[config.mk]
export PLATFORM = asap7
export DESIGN_NAME = seven_seg_mux
export DESIGN_NICKNAME = d
export VERILOG_FILES = /design/src/rtl/seven_seg_mux.sv
export SDC_FILE = /design/constraint.sdc
export NUM_CORES = 1
export LEC_CHECK = 0
export ABC_AREA = 1
export BUFFER_PORTS_ARGS = -buffer_cell BUFx2_ASAP7_75t_R
export CAP_MARGIN = 30
export CORE_ASPECT_RATIO = 0.5
export CORE_MARGIN = 0.75
export CORE_UTILIZATION = 55
export CORNER = BC
export CTS_CLUSTER_DIAMETER = 8
export CTS_CLUSTER_SIZE = 20
export DETAILED_ROUTE_END_ITERATION = 8
export PLACE_DENSITY = 0.73
export SETUP_SLACK_MARGIN = 40.0
export SYNTH_ARGS = -nofsm -noshare
export SYNTH_HDL_FRONTEND = slang
export SYNTH_SLANG_ARGS = --single-unit
[constraint.sdc]
# times in ps, capacitances in fF
create_clock -name clk -period 360 [get_ports clk]
set_clock_uncertainty 15 [all_clocks]
set_input_delay 18 -clock clk [delete_from_list [all_inputs] [get_ports clk]]
set_output_delay 18 -clock clk [all_outputs]
set_load 1 [all_outputs]
[src/rtl/seven_seg_mux.sv]
// seven_seg_mux: N-digit multiplexed seven-segment driver (hex or sequential double-dabble decimal).
// Latency: hex commit 1 cycle after load, decimal DATA_W+1 cycles; scan outputs registered, 1 cycle after index.
// Backpressure: busy is high while a value is being converted; loads seen while busy are dropped, not queued.
//
// Ports:
//   clk   system clock               rst   asynchronous reset, active-high
//   value value to display           load  single-cycle load strobe (accepted when busy==0)
//   mode  0 = hex, 1 = decimal       busy  conversion in progress
//   ovf   last committed value did not fit in DIGITS digits
//   seg   segments {g,f,e,d,c,b,a}, active-low
//   ca    one-hot digit enable, active-high, bit 0 = least significant digit
// Optional build macro: LEADING_ZERO_BLANK_EN blanks zero digits above the most significant non-zero digit.

module seven_seg_mux #(
   parameter int CLK_HZ     = 25_000_000,
   parameter int REFRESH_HZ = 1000,
   parameter int DIGITS     = 3,
   parameter int DATA_W     = 8
) (
   input  logic              clk,
   input  logic              rst,
   input  logic [DATA_W-1:0] value,
   input  logic              load,
   input  logic              mode,
   output logic              busy,
   output logic              ovf,
   output logic [6:0]        seg,
   output logic [DIGITS-1:0] ca
);

   localparam int DIV_RAW = CLK_HZ / (REFRESH_HZ * DIGITS);
   localparam int DIV     = (DIV_RAW < 1) ? 1 : DIV_RAW;
   localparam int DIV_W   = (DIV > 1) ? $clog2(DIV) : 1;
   localparam int IDX_W   = (DIGITS > 1) ? $clog2(DIGITS) : 1;
   // One spare nibble above the displayed digits catches decimal overflow.
   localparam int BCD_W   = 4 * DIGITS + 4;
   localparam int CNT_W   = $clog2(DATA_W + 1);

   typedef enum logic [1:0] {
      IDLE   = 2'd0,
      CONV   = 2'd1,
      COMMIT = 2'd2
   } state_t;

   state_t                state_q, state_d;
   logic                  accept, conv_step, commit;

   logic [DATA_W-1:0]     shreg_q;
   logic [BCD_W-1:0]      bcd_q, bcd_adj;
   logic [CNT_W-1:0]      cnt_q;
   logic                  mode_q;
   logic                  sticky_q;
   logic [4*DIGITS-1:0]   disp_q;
   logic                  ovf_q;

   logic [63:0]           hex_wide;
   logic                  hex_ovf, dec_ovf, commit_ovf;
   logic [4*DIGITS-1:0]   commit_dig;

   logic [DIV_W-1:0]      div_q;
   logic [IDX_W-1:0]      idx_q;
   logic                  tc;
   logic [DIGITS-1:0]     ca_q;
   logic [6:0]            seg_q;
   logic [3:0]            cur_nib;
   logic [6:0]            cur_seg;
   logic [DIGITS-1:0]     blank_mask;

   // ---------------- FSM: state register ----------------
   always_ff @(posedge clk or posedge rst) begin
      if (rst) state_q <= IDLE;
      else     state_q <= state_d;
   end

   // ---------------- FSM: next state ----------------
   always_comb begin
      state_d = state_q;
      case (state_q)
         IDLE:    if (load) state_d = mode ? CONV : COMMIT;
         CONV:    if (cnt_q == CNT_W'(DATA_W - 1)) state_d = COMMIT;
         COMMIT:  state_d = IDLE;
         default: state_d = IDLE;
      endcase
   end

   // ---------------- FSM: outputs ----------------
   always_comb begin
      busy      = (state_q != IDLE);
      accept    = (state_q == IDLE) && load;
      conv_step = (state_q == CONV);
      commit    = (state_q == COMMIT);
   end

   // Double-dabble correction: every BCD nibble >= 5 gets +3 before the shift.
   always_comb begin
      bcd_adj = bcd_q;
      for (int i = 0; i < DIGITS + 1; i++) begin
         if (bcd_q[4*i +: 4] >= 4'd5) bcd_adj[4*i +: 4] = bcd_q[4*i +: 4] + 4'd3;
      end
   end

   // In hex mode shreg_q still holds the raw latched value at commit time.
   always_comb begin
      hex_wide   = 64'(shreg_q);
      hex_ovf    = ((hex_wide >> (4 * DIGITS)) != 64'd0);
      // A one leaving the top of the BCD register means the value had more digits than we keep.
      dec_ovf    = sticky_q || (bcd_q[BCD_W-1 -: 4] != 4'd0);
      commit_ovf = mode_q ? dec_ovf : hex_ovf;
      commit_dig = mode_q ? bcd_q[4*DIGITS-1:0] : hex_wide[4*DIGITS-1:0];
   end

   always_ff @(posedge clk or posedge rst) begin
      if (rst) begin
         shreg_q  <= '0;
         bcd_q    <= '0;
         cnt_q    <= '0;
         mode_q   <= 1'b0;
         sticky_q <= 1'b0;
         disp_q   <= '0;
         ovf_q    <= 1'b0;
      end else begin
         if (accept) begin
            shreg_q  <= value;
            mode_q   <= mode;
            bcd_q    <= '0;
            cnt_q    <= '0;
            sticky_q <= 1'b0;
         end else if (conv_step) begin
            {bcd_q, shreg_q} <= {bcd_adj[BCD_W-2:0], shreg_q, 1'b0};
            sticky_q         <= sticky_q | bcd_adj[BCD_W-1];
            cnt_q            <= cnt_q + CNT_W'(1);
         end
         if (commit) begin
            disp_q <= commit_dig;
            ovf_q  <= commit_ovf;
         end
      end
   end

   assign ovf = ovf_q;

   // ---------------- Scan ----------------
`ifdef LEADING_ZERO_BLANK_EN
   logic upper_zero;
   always_comb begin
      blank_mask = '0;
      upper_zero = 1'b1;
      // Walk down from the top digit; digit 0 is never blanked.
      for (int i = DIGITS - 1; i >= 1; i--) begin
         upper_zero    = upper_zero && (disp_q[4*i +: 4] == 4'd0);
         blank_mask[i] = upper_zero;
      end
   end
`else
   assign blank_mask = '0;
`endif

   function automatic logic [6:0] glyph(input logic [3:0] nib);
      case (nib)
         4'h0: glyph = 7'h40;
         4'h1: glyph = 7'h79;
         4'h2: glyph = 7'h24;
         4'h3: glyph = 7'h30;
         4'h4: glyph = 7'h19;
         4'h5: glyph = 7'h12;
         4'h6: glyph = 7'h02;
         4'h7: glyph = 7'h78;
         4'h8: glyph = 7'h00;
         4'h9: glyph = 7'h10;
         4'hA: glyph = 7'h08;
         4'hB: glyph = 7'h03;
         4'hC: glyph = 7'h46;
         4'hD: glyph = 7'h21;
         4'hE: glyph = 7'h06;
         default: glyph = 7'h0E;
      endcase
   endfunction

   always_comb begin
      cur_nib = disp_q[{idx_q, 2'b00} +: 4];
      if (ovf_q)                 cur_seg = 7'h3F;
      else if (blank_mask[idx_q]) cur_seg = 7'h7F;
      else                       cur_seg = glyph(cur_nib);
   end

   assign tc = (div_q == DIV_W'(DIV - 1));

   // ca/seg are loaded only at terminal count, so they show the index held before it advances.
   always_ff @(posedge clk or posedge rst) begin
      if (rst) begin
         div_q <= '0;
         idx_q <= '0;
         ca_q  <= '0;
         seg_q <= 7'h7F;
      end else begin
         div_q <= tc ? '0 : div_q + DIV_W'(1);
         if (tc) begin
            ca_q  <= DIGITS'(1) << idx_q;
            seg_q <= cur_seg;
            idx_q <= (idx_q == IDX_W'(DIGITS - 1)) ? '0 : idx_q + IDX_W'(1);
         end
      end
   end

   assign ca  = ca_q;
   assign seg = seg_q;

endmodule

## Word-level counts from Yosys, hierarchy flattened

Memory sizes are Yosys's and may differ from the RTL's.
Index checks and enable logic that the tools add are counted.

| word-level totals | value |
|---|---|
| memories | 1 |
| logic and storage cells | 66 |
| output and inout bits | 12 |
| memory bits (read-only) | 112 |
| bits in registers | 71 |

| operators by class | value |
|---|---|
| eq/ne operators | 7 |
| $lt $le $gt $ge | 5 |
| shifts and indexed selects | 2 |
| muxes and demuxes | 24 |
| reduce and logical (&&, ||, !) cells | 7 |
| add/subtract/negate cells | 7 |
| bitwise operators | 1 |

Memories:

| name | depth | bits a word | read ports | clocked after Yosys merged registers in | wr ports | RTL line | RTL |
|---|---|---|---|---|---|---|---|
| (no name shown) | 16 | 7 | 1 | 0 | 0 | 159 | `case (nib)` |

Operators by type and width:

| cell | number |
|---|---|
| 16-bit 2-to-1 mux | 2 |
| 4-bit 2-to-1 mux | 6 |
| 4-bit by 2-bit adder with 4-bit output, second input constant | 4 |
| 4-bit by 3-bit greater-or-equal comparator with 1-bit output, second input constant | 4 |
| 8-bit 2-to-1 mux | 2 |
| 14-bit by 1-bit adder with 14-bit output, second input constant | 1 |
| 14-bit == test, second input constant | 1 |
| 14-bit 2-to-1 mux | 1 |
| 7-bit 2-to-1 mux | 2 |
| 12-bit 2-to-1 mux | 1 |
| 12-bit by 5-bit indexed part select with 4-bit output | 1 |
| 2-bit 2-to-1 mux | 4 |
| 4-bit by 1-bit adder with 4-bit output, second input constant | 1 |
| 2-bit == test, second input constant | 2 |
| 4-bit by 3-bit == test with 1-bit output, second input constant | 1 |
| 1-bit 2-to-1 mux | 4 |
| 2-bit case mux with 2 select lines | 1 |
| 2-bit nonzero test | 2 |
| 4-bit nonzero test | 1 |
| 2-bit by 3-bit less-than comparator with 1-bit output, second input constant | 1 |
| 1-bit by 2-bit << shifter with 3-bit output, first input constant | 1 |
| 2-bit by 1-bit adder with 2-bit output, second input constant | 1 |
| 1-bit binary-select mux with 2-bit select | 1 |
| 2-bit by 1-bit == test with 1-bit output, second input constant | 1 |
| 7 further kinds | 7 |

## Logic depth before layout (Yosys ltp)

Gate-level depths: netlist of run 1.

| depth | value |
|---|---|
| word-level depth | 5 |
| gate-level depth with buffers | 10 |

## Worst setup path after synthesis of run 1

No wires, ideal clock.

| path | value |
|---|---|
| path type | register -> register |
| start | register state_q[0] |
| end | register disp_q[5] |
| arrival | 179.1 ps |
| slack | 150.4 ps |
| setup time | 15.4 ps |
| required time | 329.6 ps |
| stages on the path, launching flop included | 8 |
| cells stage by stage | DFFASRHQNx1 > INVx1 > NOR2x1 > INVx1 > BUFx3 > AO21x1 > AO21x1 > OAI21x1 |

| between the ends | value |
|---|---|
| word-level cells in the longest chain between the ends | 1 |

RTL lines:

| element | RTL line | RTL |
|---|---|---|
| start: declaration | 45 | `state_t state_q, state_d;` |
| start signal: assignment | 72 | `else state_q <= state_d;` |
| 2-bit == test | 91 | `commit = (state_q == COMMIT);` |
| end signal: assignment | 134 | `disp_q <= commit_dig;` |
| end: declaration | 53 | `logic [4*DIGITS-1:0] disp_q;` |

Every way passes these cells.
A chain may end at the register's enable or synchronous reset.

## Worst setup path in the final report of run 1

| path | value |
|---|---|
| start | register state_q[0] |
| end | register disp_q[0] |

The elaborated chain is that of the path after synthesis.

==> results of run 1 <==
registers in the layout, indices dropped and copies added, names as in the netlist:
register  flops
div_q        14
ca            2
shreg_q       8
seg           7
sticky_q      1
disp_q       12
ovf           1
cnt_q         4
mode_q        1
bcd_q        16
idx_q         1
state_q       2
worst paths after layout:
check                                       start                endpoint  slack [ps]  depth (start not counted)
max in group asynchronous                     rst    bcd_q[2]$_DFFE_PP0P_         249                          4
min in group clk                         value[0]  shreg_q[0]$_DFFE_PP0P_           7                          5
setup reg to reg           state_q[0]$_DFFE_PP0P_   disp_q[0]$_DFFE_PP0P_          87                          6
hold reg to reg             disp_q[6]$_DFFE_PP0P_   disp_q[6]$_DFFE_PP0P_          23                          1
setup / recovery           state_q[0]$_DFFE_PP0P_   disp_q[0]$_DFFE_PP0P_          87                          6
hold / removal                                rst       ca[1]$_DFFE_PP0P_         0.2                          3
layout make-up:
type                    count  area (sq um)
clock buffers              13          1.47
well taps                  52          1.52
flip-flops and latches     69          26.2
inverters                  86          3.97
tie cells                  69          3.02
clock inverters             3         0.219
repair buffers             58          4.29
fillers                   581          34.4
multi-input cells         249          26.2
synth_stat cells:
library cell,instances,area (sq um)
NOR2x2,2,0.292
INVx1,81,3.54
NAND3x1,2,0.321
BUFx2,8,0.583
INVx8,1,0.146
BUFx6f,1,0.146
OR3x1,6,0.525
TIEHIx1,1,0.0437
BUFx12f,1,0.262
OR4x1,4,0.408
AOI21x1,18,2.10
XOR2x1,1,0.175
INVx3,2,0.146
OR2x2,1,0.0875
AO22x1,9,1.18
OA21x2,6,0.612
AND3x1,16,1.40
NOR2x1,35,3.06
AO221x1,7,1.02
BUFx3,2,0.175
NOR3x1,6,0.962
DFFASRHQNx1,69,26.2
NAND2x1,35,3.06
XOR2x2,11,1.76
AND2x2,15,1.31
AO21x1,35,3.06
INVx2,2,0.117
AO32x1,18,2.10
OAI21x1,17,1.98
NAND2x2,5,0.729
worst reg2reg max path: stages (launching register included):
cell and delay (ps):
DFFASRHQNx1 54, INVx1 45, NOR2x1 49, INVx1 48
AO21x1 20, AO21x1 12, OA21x2 16
per-stage QoR:
stage	hold WS (ps)	utilization [%]	setup slack (ps)	power, mW
6_report	0.179	66.0	87.3	1.21
2_1_floorplan	5.92	-	138	0.916
3_3_place_gp	20.1	62.1	102	0.973
5_1_grt	1.93	66.0	76.0	1.26
4_1_cts	1.01	66.0	93.2	1.21
3_5_place_dp	21.0	62.1	96.8	0.976
per-layer routing:
layer,GRT usage [%],share of wire [%]
M2,23.4,40
M5,2.11,1.7
M6,0,0
M4,2.74,10
M3,18.8,48
M7,0,0
report_power, final:
| part | switching [mW] | total (mW) | internal [mW] |
|---|---|---|---|
| Sequential | 0.0722 | 0.411 | 0.339 |
| Combinational | 0.335 | 0.595 | 0.259 |
| Clock | 0.102 | 0.204 | 0.102 |
kinds of logic after synthesis:
kind of cell	share of synthesized area [%]
other	0.0761
AOI/OAI and AO/OA	21.0
xor gates and xnor gates	3.37
DFF	45.5
and+or+nand+nor	21.2
buffers and inverters	8.90
==> impl_results.md, run 1 <==
- Worst-path clk slew: 18 ps
- Placed instance area: 62.8 sq um
- CP startpoint kind: flop
- Mapped Area: 57.5 sq um
- H-tree depth: 3
- Critical path type: reg -> reg
- Core Area: 101 sq um
- Grt total ovfl: 0
- Worst path required time: 377 ps
- Routed via count: 3,935
- Crit path DAT: 290 ps
- P per Cell Area: 18,100 mW/mm^2
- Final instance area: 66.8 sq um
- Share of layout cells above drive strength 1: 21.9%
- Initial DRC count: 78
- CP top delay family: buffers and inverters
- DR WL/cell: 1.67 um
- Post-CTS sizing: 0
- DRC Markers: 0
- Critical-path maximum fanout: 15
- Max_slew headroom: 52.5%
- Hold buffer count at CTS: 31
- Lkg Pwr: 31.2 nW
- Min Tclk post-route: 273 ps
- Worst path buffer plus inverter count: 2
- Synthesis-to-finish area growth: 16.2%
- Cell Chain, Critical Path: INVx1 > NOR2x1 > INVx1 > AO21x1 > AO21x1 > OA21x2
- M4 WL post-DR: 102 um
- Die Y: 8.73 um
- Chip width: 16.0 um
- Worst slew pin tran: 152 ps
- Starting Density: 56.8%
- Final std cells w/o fill: 599
- CTS Buffer Depth: 2
- Final Hold Vio Count: 0
- Critical Path End Type: flop
- GRT Total Usage: 9.61%
- Die area: 139 sq um
- Root Driver: BUFx4
- Number of synthesis warnings: 1
- Syn Area/Cell: 0.138 sq um
- Clock Latency Late Sink: 47 ps
- Endpoints failing setup: 0
- Largest net degree at the start of global routing: 44
- Avg Vias per Cell: 6.57
- Post-layout net count: 554
- Distinct cell type count after synthesis: 30
- Post-synthesis cell count: 417
- Max-slew violations: 0
- Dpl hpwl: 711 um
- First-pass DRT Iterations: 4
- DR WL M3: 484 um
- Num CTS Buffers: 9
- N_diodes: 0
- I/O pin cnt: 24
- CP max-delay cell: DFFASRHQNx1
- Vias in the first global route: 3,729
- Sequential area share after synthesis: 45.5%
- Register bit total from synthesis: 69
- First-pass GRT wire length: 1700 um
- Commonest non-fill, non-tap cells in the layout: INVx1 (80), DFFASRHQNx1 (69), TIEHIx1 (69)
- Outcome: completed
- Total setup buffers inserted after CTS: 0
- Row cnt: 26
- Maxcap violations: 0
- Min-Delay Path Class: in -> async
- Tcrit/Tclk final: 75.8%
- Final ANT Viol Nets: 0
- CTS tree: built
- Peak supply drop: 0.00509 V
- M2 wire length: 396 um
- Clock sinks: 69
- RSZ-0062 raised after global routing: no
- Sum Neg Setup Slack: 0 ps
- Placed cell count: 552
- Placer Congestion: 0.546
- Most common cell after layout, fill and taps aside: INVx1
- Final wirelength: 1000 um
- Max Fclk: 3.67 GHz
- Delay of the slowest critical-path stage: 54 ps
- Port Buf Inserts: 23
No activity file was read; power rests on OpenSTA's default activity.
==> run 2: changes to the inputs <==
PLACE_DENSITY = 0.76   (was 0.73)
clock period = 240 ps   (was 360 ps; I/O delays follow)
==> run 2 against run 1 <==
  * Combinational power increased by 75%
  * Setup slack got worse by 56 ps
  * Flip-flop and latch count stayed put
  * First-iteration DRC count grew 92%
  * Fmax up 31%
  * Global-route usage is 0.32 points higher
  * Wire length grew 7.5%
  * Core utilization is 6.0 points higher
  * Final area increased by 9.1%
  * Worst hold slack better by 8.8 ps
  * Register-to-register slack worse by 56 ps
  * Non-clock buffer count grew 57
  * Highest routed layer unchanged
==> impl_results.md, run 2 (synthesized netlist as in run 1, its figures left out) <==
- N_diodes: 0 (unchanged)
- Commonest non-fill, non-tap cells in the layout: INVx1 (77), BUFx2 (72), DFFASRHQNx1 (69), TIEHIx1 (69), BUFx3 (39)
- Routed via count: 4,286 (+8.9%)
- Worst path required time: 258 ps (-119 ps)
- Grt total ovfl: 0 (unchanged)
- Root Driver: BUFx4
- Critical Path End Type: flop
- Row cnt: 26 (unchanged)
- DRC Markers: 0 (unchanged)
- Synthesis-to-finish area growth: 26.8%
- Max-slew violations: 0 (unchanged)
- Worst r2r path cells: 9 (+3)
- Final core occ: 72.0% (+6.0 points)
- DR WL/cell: 1.64 um (-1.8%)
- Final instance area: 72.9 sq um (+9.1%)
- P per Cell Area: 27,500 mW/mm^2 (+52%)
- Max Fclk: 4.79 GHz (+31%)
- M2 wire length: 401 um (+1.3%)
- Port Buf Inserts: 23 (unchanged)
- Tcrit/Tclk final: 87.0% (+11 points)
- Outcome: completed
- GRT Total Usage: 9.93% (+0.32 points)
- First-pass GRT wire length: 1770 um (+4.1%)
- First-pass DRT Iterations: 4 (unchanged)
- I/O pin cnt: 24 (unchanged)
- Sequential cell area: 26.2 sq um (unchanged)
- Clock Latency Late Sink: 48 ps (about the same)
- Worst slew pin tran: 83.6 ps (-68.4 ps)
- Chip width: 16.0 um (unchanged)
- Placed instance area: 63.8 sq um (+1.5%)
- Sum Neg Setup Slack: 0 ps (unchanged)
- Placer Congestion: 0.552 (+1.1%)
- Starting Density: 56.8% (unchanged)
- Final wirelength: 1080 um (+7.5%)
- Crit path DAT: 227 ps (-63 ps)
- CTS Buffer Depth: 2 (unchanged)
- Peak supply drop: 0.00834 V (+64%)
- Endpoints failing setup: 0 (unchanged)
- Critical-path maximum fanout: 6 (-9)
- Post-layout net count: 611 (+10%)
- Die area: 139 sq um (unchanged)
- Clock sinks: 69 (unchanged)
- H-tree depth: 3 (unchanged)
- Most common cell after layout, fill and taps aside: INVx1
- Num CTS Buffers: 9 (unchanged)
- Multi-input gate area: 26.9 sq um (+2.7%)
- Filler cells: 500 (-14%)
- Largest Register: bcd_q
- Largest regs: bcd_q (16), div_q (14), disp_q (12)
- Dpl hpwl: 710 um (about the same)
- Pwr Total: 2.00 mW (+66%)
- Max_slew headroom: 73.9% (+21 points)
- Maxcap violations: 0 (unchanged)
- RSZ-0062 raised after global routing: yes
- Final Hold Vio Count: 0 (unchanged)
- Initial DRC count: 150 (+92%)
- Avg Vias per Cell: 6.53 (-0.54%)
- CTS tree: built
- Largest net degree at the start of global routing: 26 (-41%)
- Vias in the first global route: 3,880 (+4.0%)
- Core Area: 101 sq um (unchanged)
- Worst-path clk slew: 18 ps (about the same)
- Die Y: 8.73 um (unchanged)
- Min-Delay Path Class: in -> async
- Share of layout cells above drive strength 1: 31.8% (+9.9 points)
- Final ANT Viol Nets: 0 (unchanged)
- Critical path type: reg -> reg
- DR WL M3: 554 um (+14%)
- M4 WL post-DR: 101 um (-0.98%)
- CP startpoint kind: flop
- Min Tclk post-route: 209 ps (-64.0 ps)
- Lkg Pwr: 37.3 nW (+20%)
- Max reg flops: 16 (unchanged)
-- run 2: changes by cell type in the layout (fill, tap and decap cells not counted), sizes merged --
cell,change
BUF,+57
-- run 2: path summary, 6_finish.rpt --
| check | end | slack (ps) | startpoint |
|---|---|---|---|
| max | seg[0]$_DFFE_PP1P_ | 31 | idx_q[0]$_DFFE_PP0P_ |
| min | seg[6]$_DFFE_PP1P_ | 9 | rst |
| max reg2reg | seg[0]$_DFFE_PP1P_ | 31 | idx_q[0]$_DFFE_PP0P_ |
| min reg2reg | disp_q[7]$_DFFE_PP0P_ | 24 | disp_q[7]$_DFFE_PP0P_ |
| max in group asynchronous | div_q[10]$_DFF_PP0_ | 137 | rst |
| min in group clk | shreg_q[3]$_DFFE_PP0P_ | 12 | value[3] |
-- run 2: stage by stage --
step | hold WS (ps) | cells | setup WS (ps)
4_1_cts | 7.11 | 641 | 32.6
5_1_grt | 7.88 | 656 | 25.0
6_report | 8.94 | 656 | 31.2
2_1_floorplan | -0.0846 | 485 | 38.1
3_3_place_gp | 14.2 | 561 | 31.2
3_5_place_dp | 14.4 | 561 | 28.8
-- run 2: report_power, final --
group	internal (mW)	switching, mW
registers	0.508	0.0991
logic	0.493	0.551
clock network	0.187	0.165
-- run 2: repair_timing --
action	4_1_cts	5_1_grt
cloned	1	0
endpoints found under the setup margin	21	38
hold buffers	47	0
pin swaps	8	8
resized for setup	11	6
hold endpoints to repair	41	0
setup buffers	16	15
-- run 2: metal layers --
layer | part of all wire (%) | global-route usage [%]
M4 | 9.4 | 3.11
M2 | 37 | 22.9
M7 | 0 | 0
M6 | 0 | 0
M3 | 51 | 20.4
M5 | 1.7 | 1.98
-- run 2: critical path, stage by stage, from the launching register on --
cell and delay (ps):
DFFASRHQNx1 46, BUFx6f 19, NAND2x2 18, NOR2x2 12, AOI21x1 24, BUFx3 21
AOI21x1 8, OAI21x1 11, NAND2x1 9, AOI21x1 9
-- run 2: final cells by class --
cell class / count / share of cell area [%]
multi-input combinational: 249 / 36.9
sequential: 69 / 35.9
timing repair buffer: 115 / 12.8
inverter: 86 / 5.52
tie: 69 / 4.14
clock buffer: 13 / 2.32
tap: 52 / 2.08
clock inverter: 3 / 0.380
==> run 3: changes to the inputs <==
CORE_UTILIZATION = 45   (was 55)
PLACE_DENSITY = 0.64   (was 0.76)
==> run 3 against run 2 <==
  * Die area rose by 19%
  * Setup slack improved by 2.4 ps
  * Via count fell by 3.5%
  * Worst hold slack got worse by 8.3 ps
  * Wire length did not move
  * Highest routed layer unchanged
==> impl_results.md, run 3 (synthesized netlist as in run 1, its figures left out) <==
- Clock Latency Late Sink: 47 ps (about the same)
- Largest Register: bcd_q
- RSZ-0062 raised after global routing: yes
- CTS Buffer Depth: 2 (unchanged)
- Chip width: 17.5 um (+9.6%)
- Initial DRC count: 116 (-23%)
- Crit path from: idx_q[0]$_DFFE_PP0P_
- Critical-path maximum fanout: 10 (+4)
- Largest net degree at the start of global routing: 24 (-7.7%)
- Max Fclk: 4.85 GHz (+1.2%)
- DR WL/cell: 1.65 um (+0.77%)
- H-tree depth: 3 (unchanged)
- Placed cell count: 567 (+1.1%)
- First-pass GRT wire length: 1760 um (-0.17%)
- Max layer used: M5
- Critical Path End Type: flop
- Most common cell after layout, fill and taps aside: INVx1
- Cell Chain, Critical Path: BUFx6f > NAND2x2 > NOR2x1 > AOI21x1 > AND3x1 > NOR3x1 > AOI21x1
- DRC Markers: 0 (unchanged)
- Max reg flops: 16 (unchanged)
- R2R Path End: seg[4]$_DFFE_PP1P_
- Routed via count: 4,134 (-3.5%)
- M2 wire length: 442 um (+10%)
- Pwr Total: 1.94 mW (-3.4%)
- Grt total ovfl: 0 (unchanged)
- Share of layout cells above drive strength 1: 29.8% (-1.9 points)
- Post-layout net count: 600 (-1.8%)
- Final Hold Vio Count: 0 (unchanged)
- Endpoints failing setup: 0 (unchanged)
- CP startpoint kind: flop
- Maxcap violations: 0 (unchanged)
- Lkg Pwr: 36.5 nW (-2.3%)
- Synthesis-to-finish area growth: 25.0%
- Num CTS Buffers: 9 (unchanged)
- Core Area: 125 sq um (+23%)
- Critical path type: reg -> reg
- M4 WL post-DR: 80 um (-21%)
- Clock sinks: 69 (unchanged)
- Final worst slack: 33.6 ps (+2.38 ps)
- First-pass DRT Iterations: 3 (-1)
- Worst r2r path cells: 7 (-2)
- Die Y: 9.49 um (+8.7%)
- Final wirelength: 1080 um (unchanged)
- P per Cell Area: 26,900 mW/mm^2 (-2.0%)
- Worst-path clk slew: 19 ps (about the same)
- Worst slew pin tran: 82.4 ps (-1.28 ps)
- Peak supply drop: 0.00686 V (-18%)
- DR WL M3: 532 um (-4.0%)
- Min-Delay Path Class: in -> reg
- Hold Slack: 0.626 ps (-8.32 ps)
- R2R Setup Slk: 34 ps (+2 ps)
- Avg Vias per Cell: 6.35 (-2.8%)
- Reg2reg start: idx_q[0]$_DFFE_PP0P_
- GRT Total Usage: 8.35% (-1.6 points)
- Starting Density: 46.1% (-11 points)
- Outcome: completed
- N_diodes: 0 (unchanged)
- Worst path required time: 258 ps (about the same)
- Row cnt: 29 (+12%)
- CTS tree: built
- Pre-CTS WS: 27.1 ps (-1.67 ps)
- Commonest non-fill, non-tap cells in the layout: INVx1 (77), DFFASRHQNx1 (69), TIEHIx1 (69)
- CP most frequent cell: AOI21x1
- Dpl hpwl: 743 um (+4.6%)
- Final std cells w/o fill: 651 (-0.76%)
- Die area: 166 sq um (+19%)
- Max_slew headroom: 74.3% (+0.40 points)
- Max-slew violations: 0 (unchanged)
- Placer Congestion: 0.549 (-0.58%)
- I/O pin cnt: 24 (unchanged)
- CP endpoint: seg[4]$_DFFE_PP1P_
- Filler cells: 662 (+32%)
- Vias in the first global route: 3,818 (-1.6%)
- Largest regs: bcd_q (16), div_q (14), disp_q (12)
- Tcrit/Tclk final: 86.0% (-0.99 points)
- Sum Neg Setup Slack: 0 ps (unchanged)
- Min Tclk post-route: 206 ps (-2.38 ps)
- Crit path DAT: 225 ps (-2 ps)
- Delay of the slowest critical-path stage: 44 ps (-3 ps)
- Final ANT Viol Nets: 0 (unchanged)
- CP max-delay cell: DFFASRHQNx1
- Port Buf Inserts: 23 (unchanged)
- Root Driver: BUFx4
[run 3: cell count changes in the layout (fill, tap and decap cells not counted)]
cell,before,now
BUFx12,3,1
BUFx2,72,68
BUFx3,39,30
BUFx6f,5,6
BUFx8,0,2
INVx2,6,5
INVx3,1,3
NAND2x1,32,33
NAND2x2,8,7
NOR2x1,28,31
NOR2x2,9,6
[run 3: power breakdown]
part           total [mW]  internal [mW]  switching, mW
Sequential          0.607          0.508         0.0984
Clock               0.330          0.165          0.165
Combinational       0.999          0.463          0.536
[run 3: worst min-delay path by stage]
stage,start,to,slack (ps),cells past startpoint
after floorplan,mode,state_q[0]$_DFFE_PP0P_,-0.08,1
after global placement,value[0],shreg_q[0]$_DFFE_PP0P_,14,2
after detailed placement,value[0],shreg_q[0]$_DFFE_PP0P_,14,2
after CTS,value[4],shreg_q[4]$_DFFE_PP0P_,0.2,5
after global routing,value[1],shreg_q[1]$_DFFE_PP0P_,0.7,5
final,value[1],shreg_q[1]$_DFFE_PP0P_,0.6,5
[run 3: per-stage QoR]
stage          instance area [sq um]  utilization, %
3_3_place_gp                    64.0            51.3
5_1_grt                         71.9            57.6
4_1_cts                         70.9            56.8
3_5_place_dp                    64.0            51.3
2_1_floorplan                   60.6               -
6_report                        71.9            57.6
[run 3: layout make-up]
cell class              instances  area (sq um)  share of cell area, %
multi-input cells             249          26.6                   37.1
flip-flops and latches         69          26.2                   36.4
repair buffers                104          8.46                   11.8
inverters                      86          4.04                   5.62
tie cells                      69          3.02                   4.20
well taps                      58          1.69                   2.35
clock buffers                  12          1.50                   2.09
clock inverters                 4         0.350                  0.487
[run 3: what timing repair did]
action,CTS,global route
hold buffers,44,1
setup endpoints to repair,25,19
setup buffers,15,8
pin swaps,6,3
hold endpoints to repair,42,1
resized for setup,9,7
[run 3: per-layer routing]
layer	global-route usage, %	vias to the layer above
M7	0	-
M6	0	0
M5	1.65	0
M4	2.23	25
M3	16.9	182
M2	19.8	2294
M1	-	1633
[run 3: worst max-delay path: cells and delay by family, from the launching register on]
kind	cells	cell delay, ps
AOI/OAI and AO/OA	2	41
buffers and inverters	1	20
and+or+nand+nor	4	70
DFF	1	44
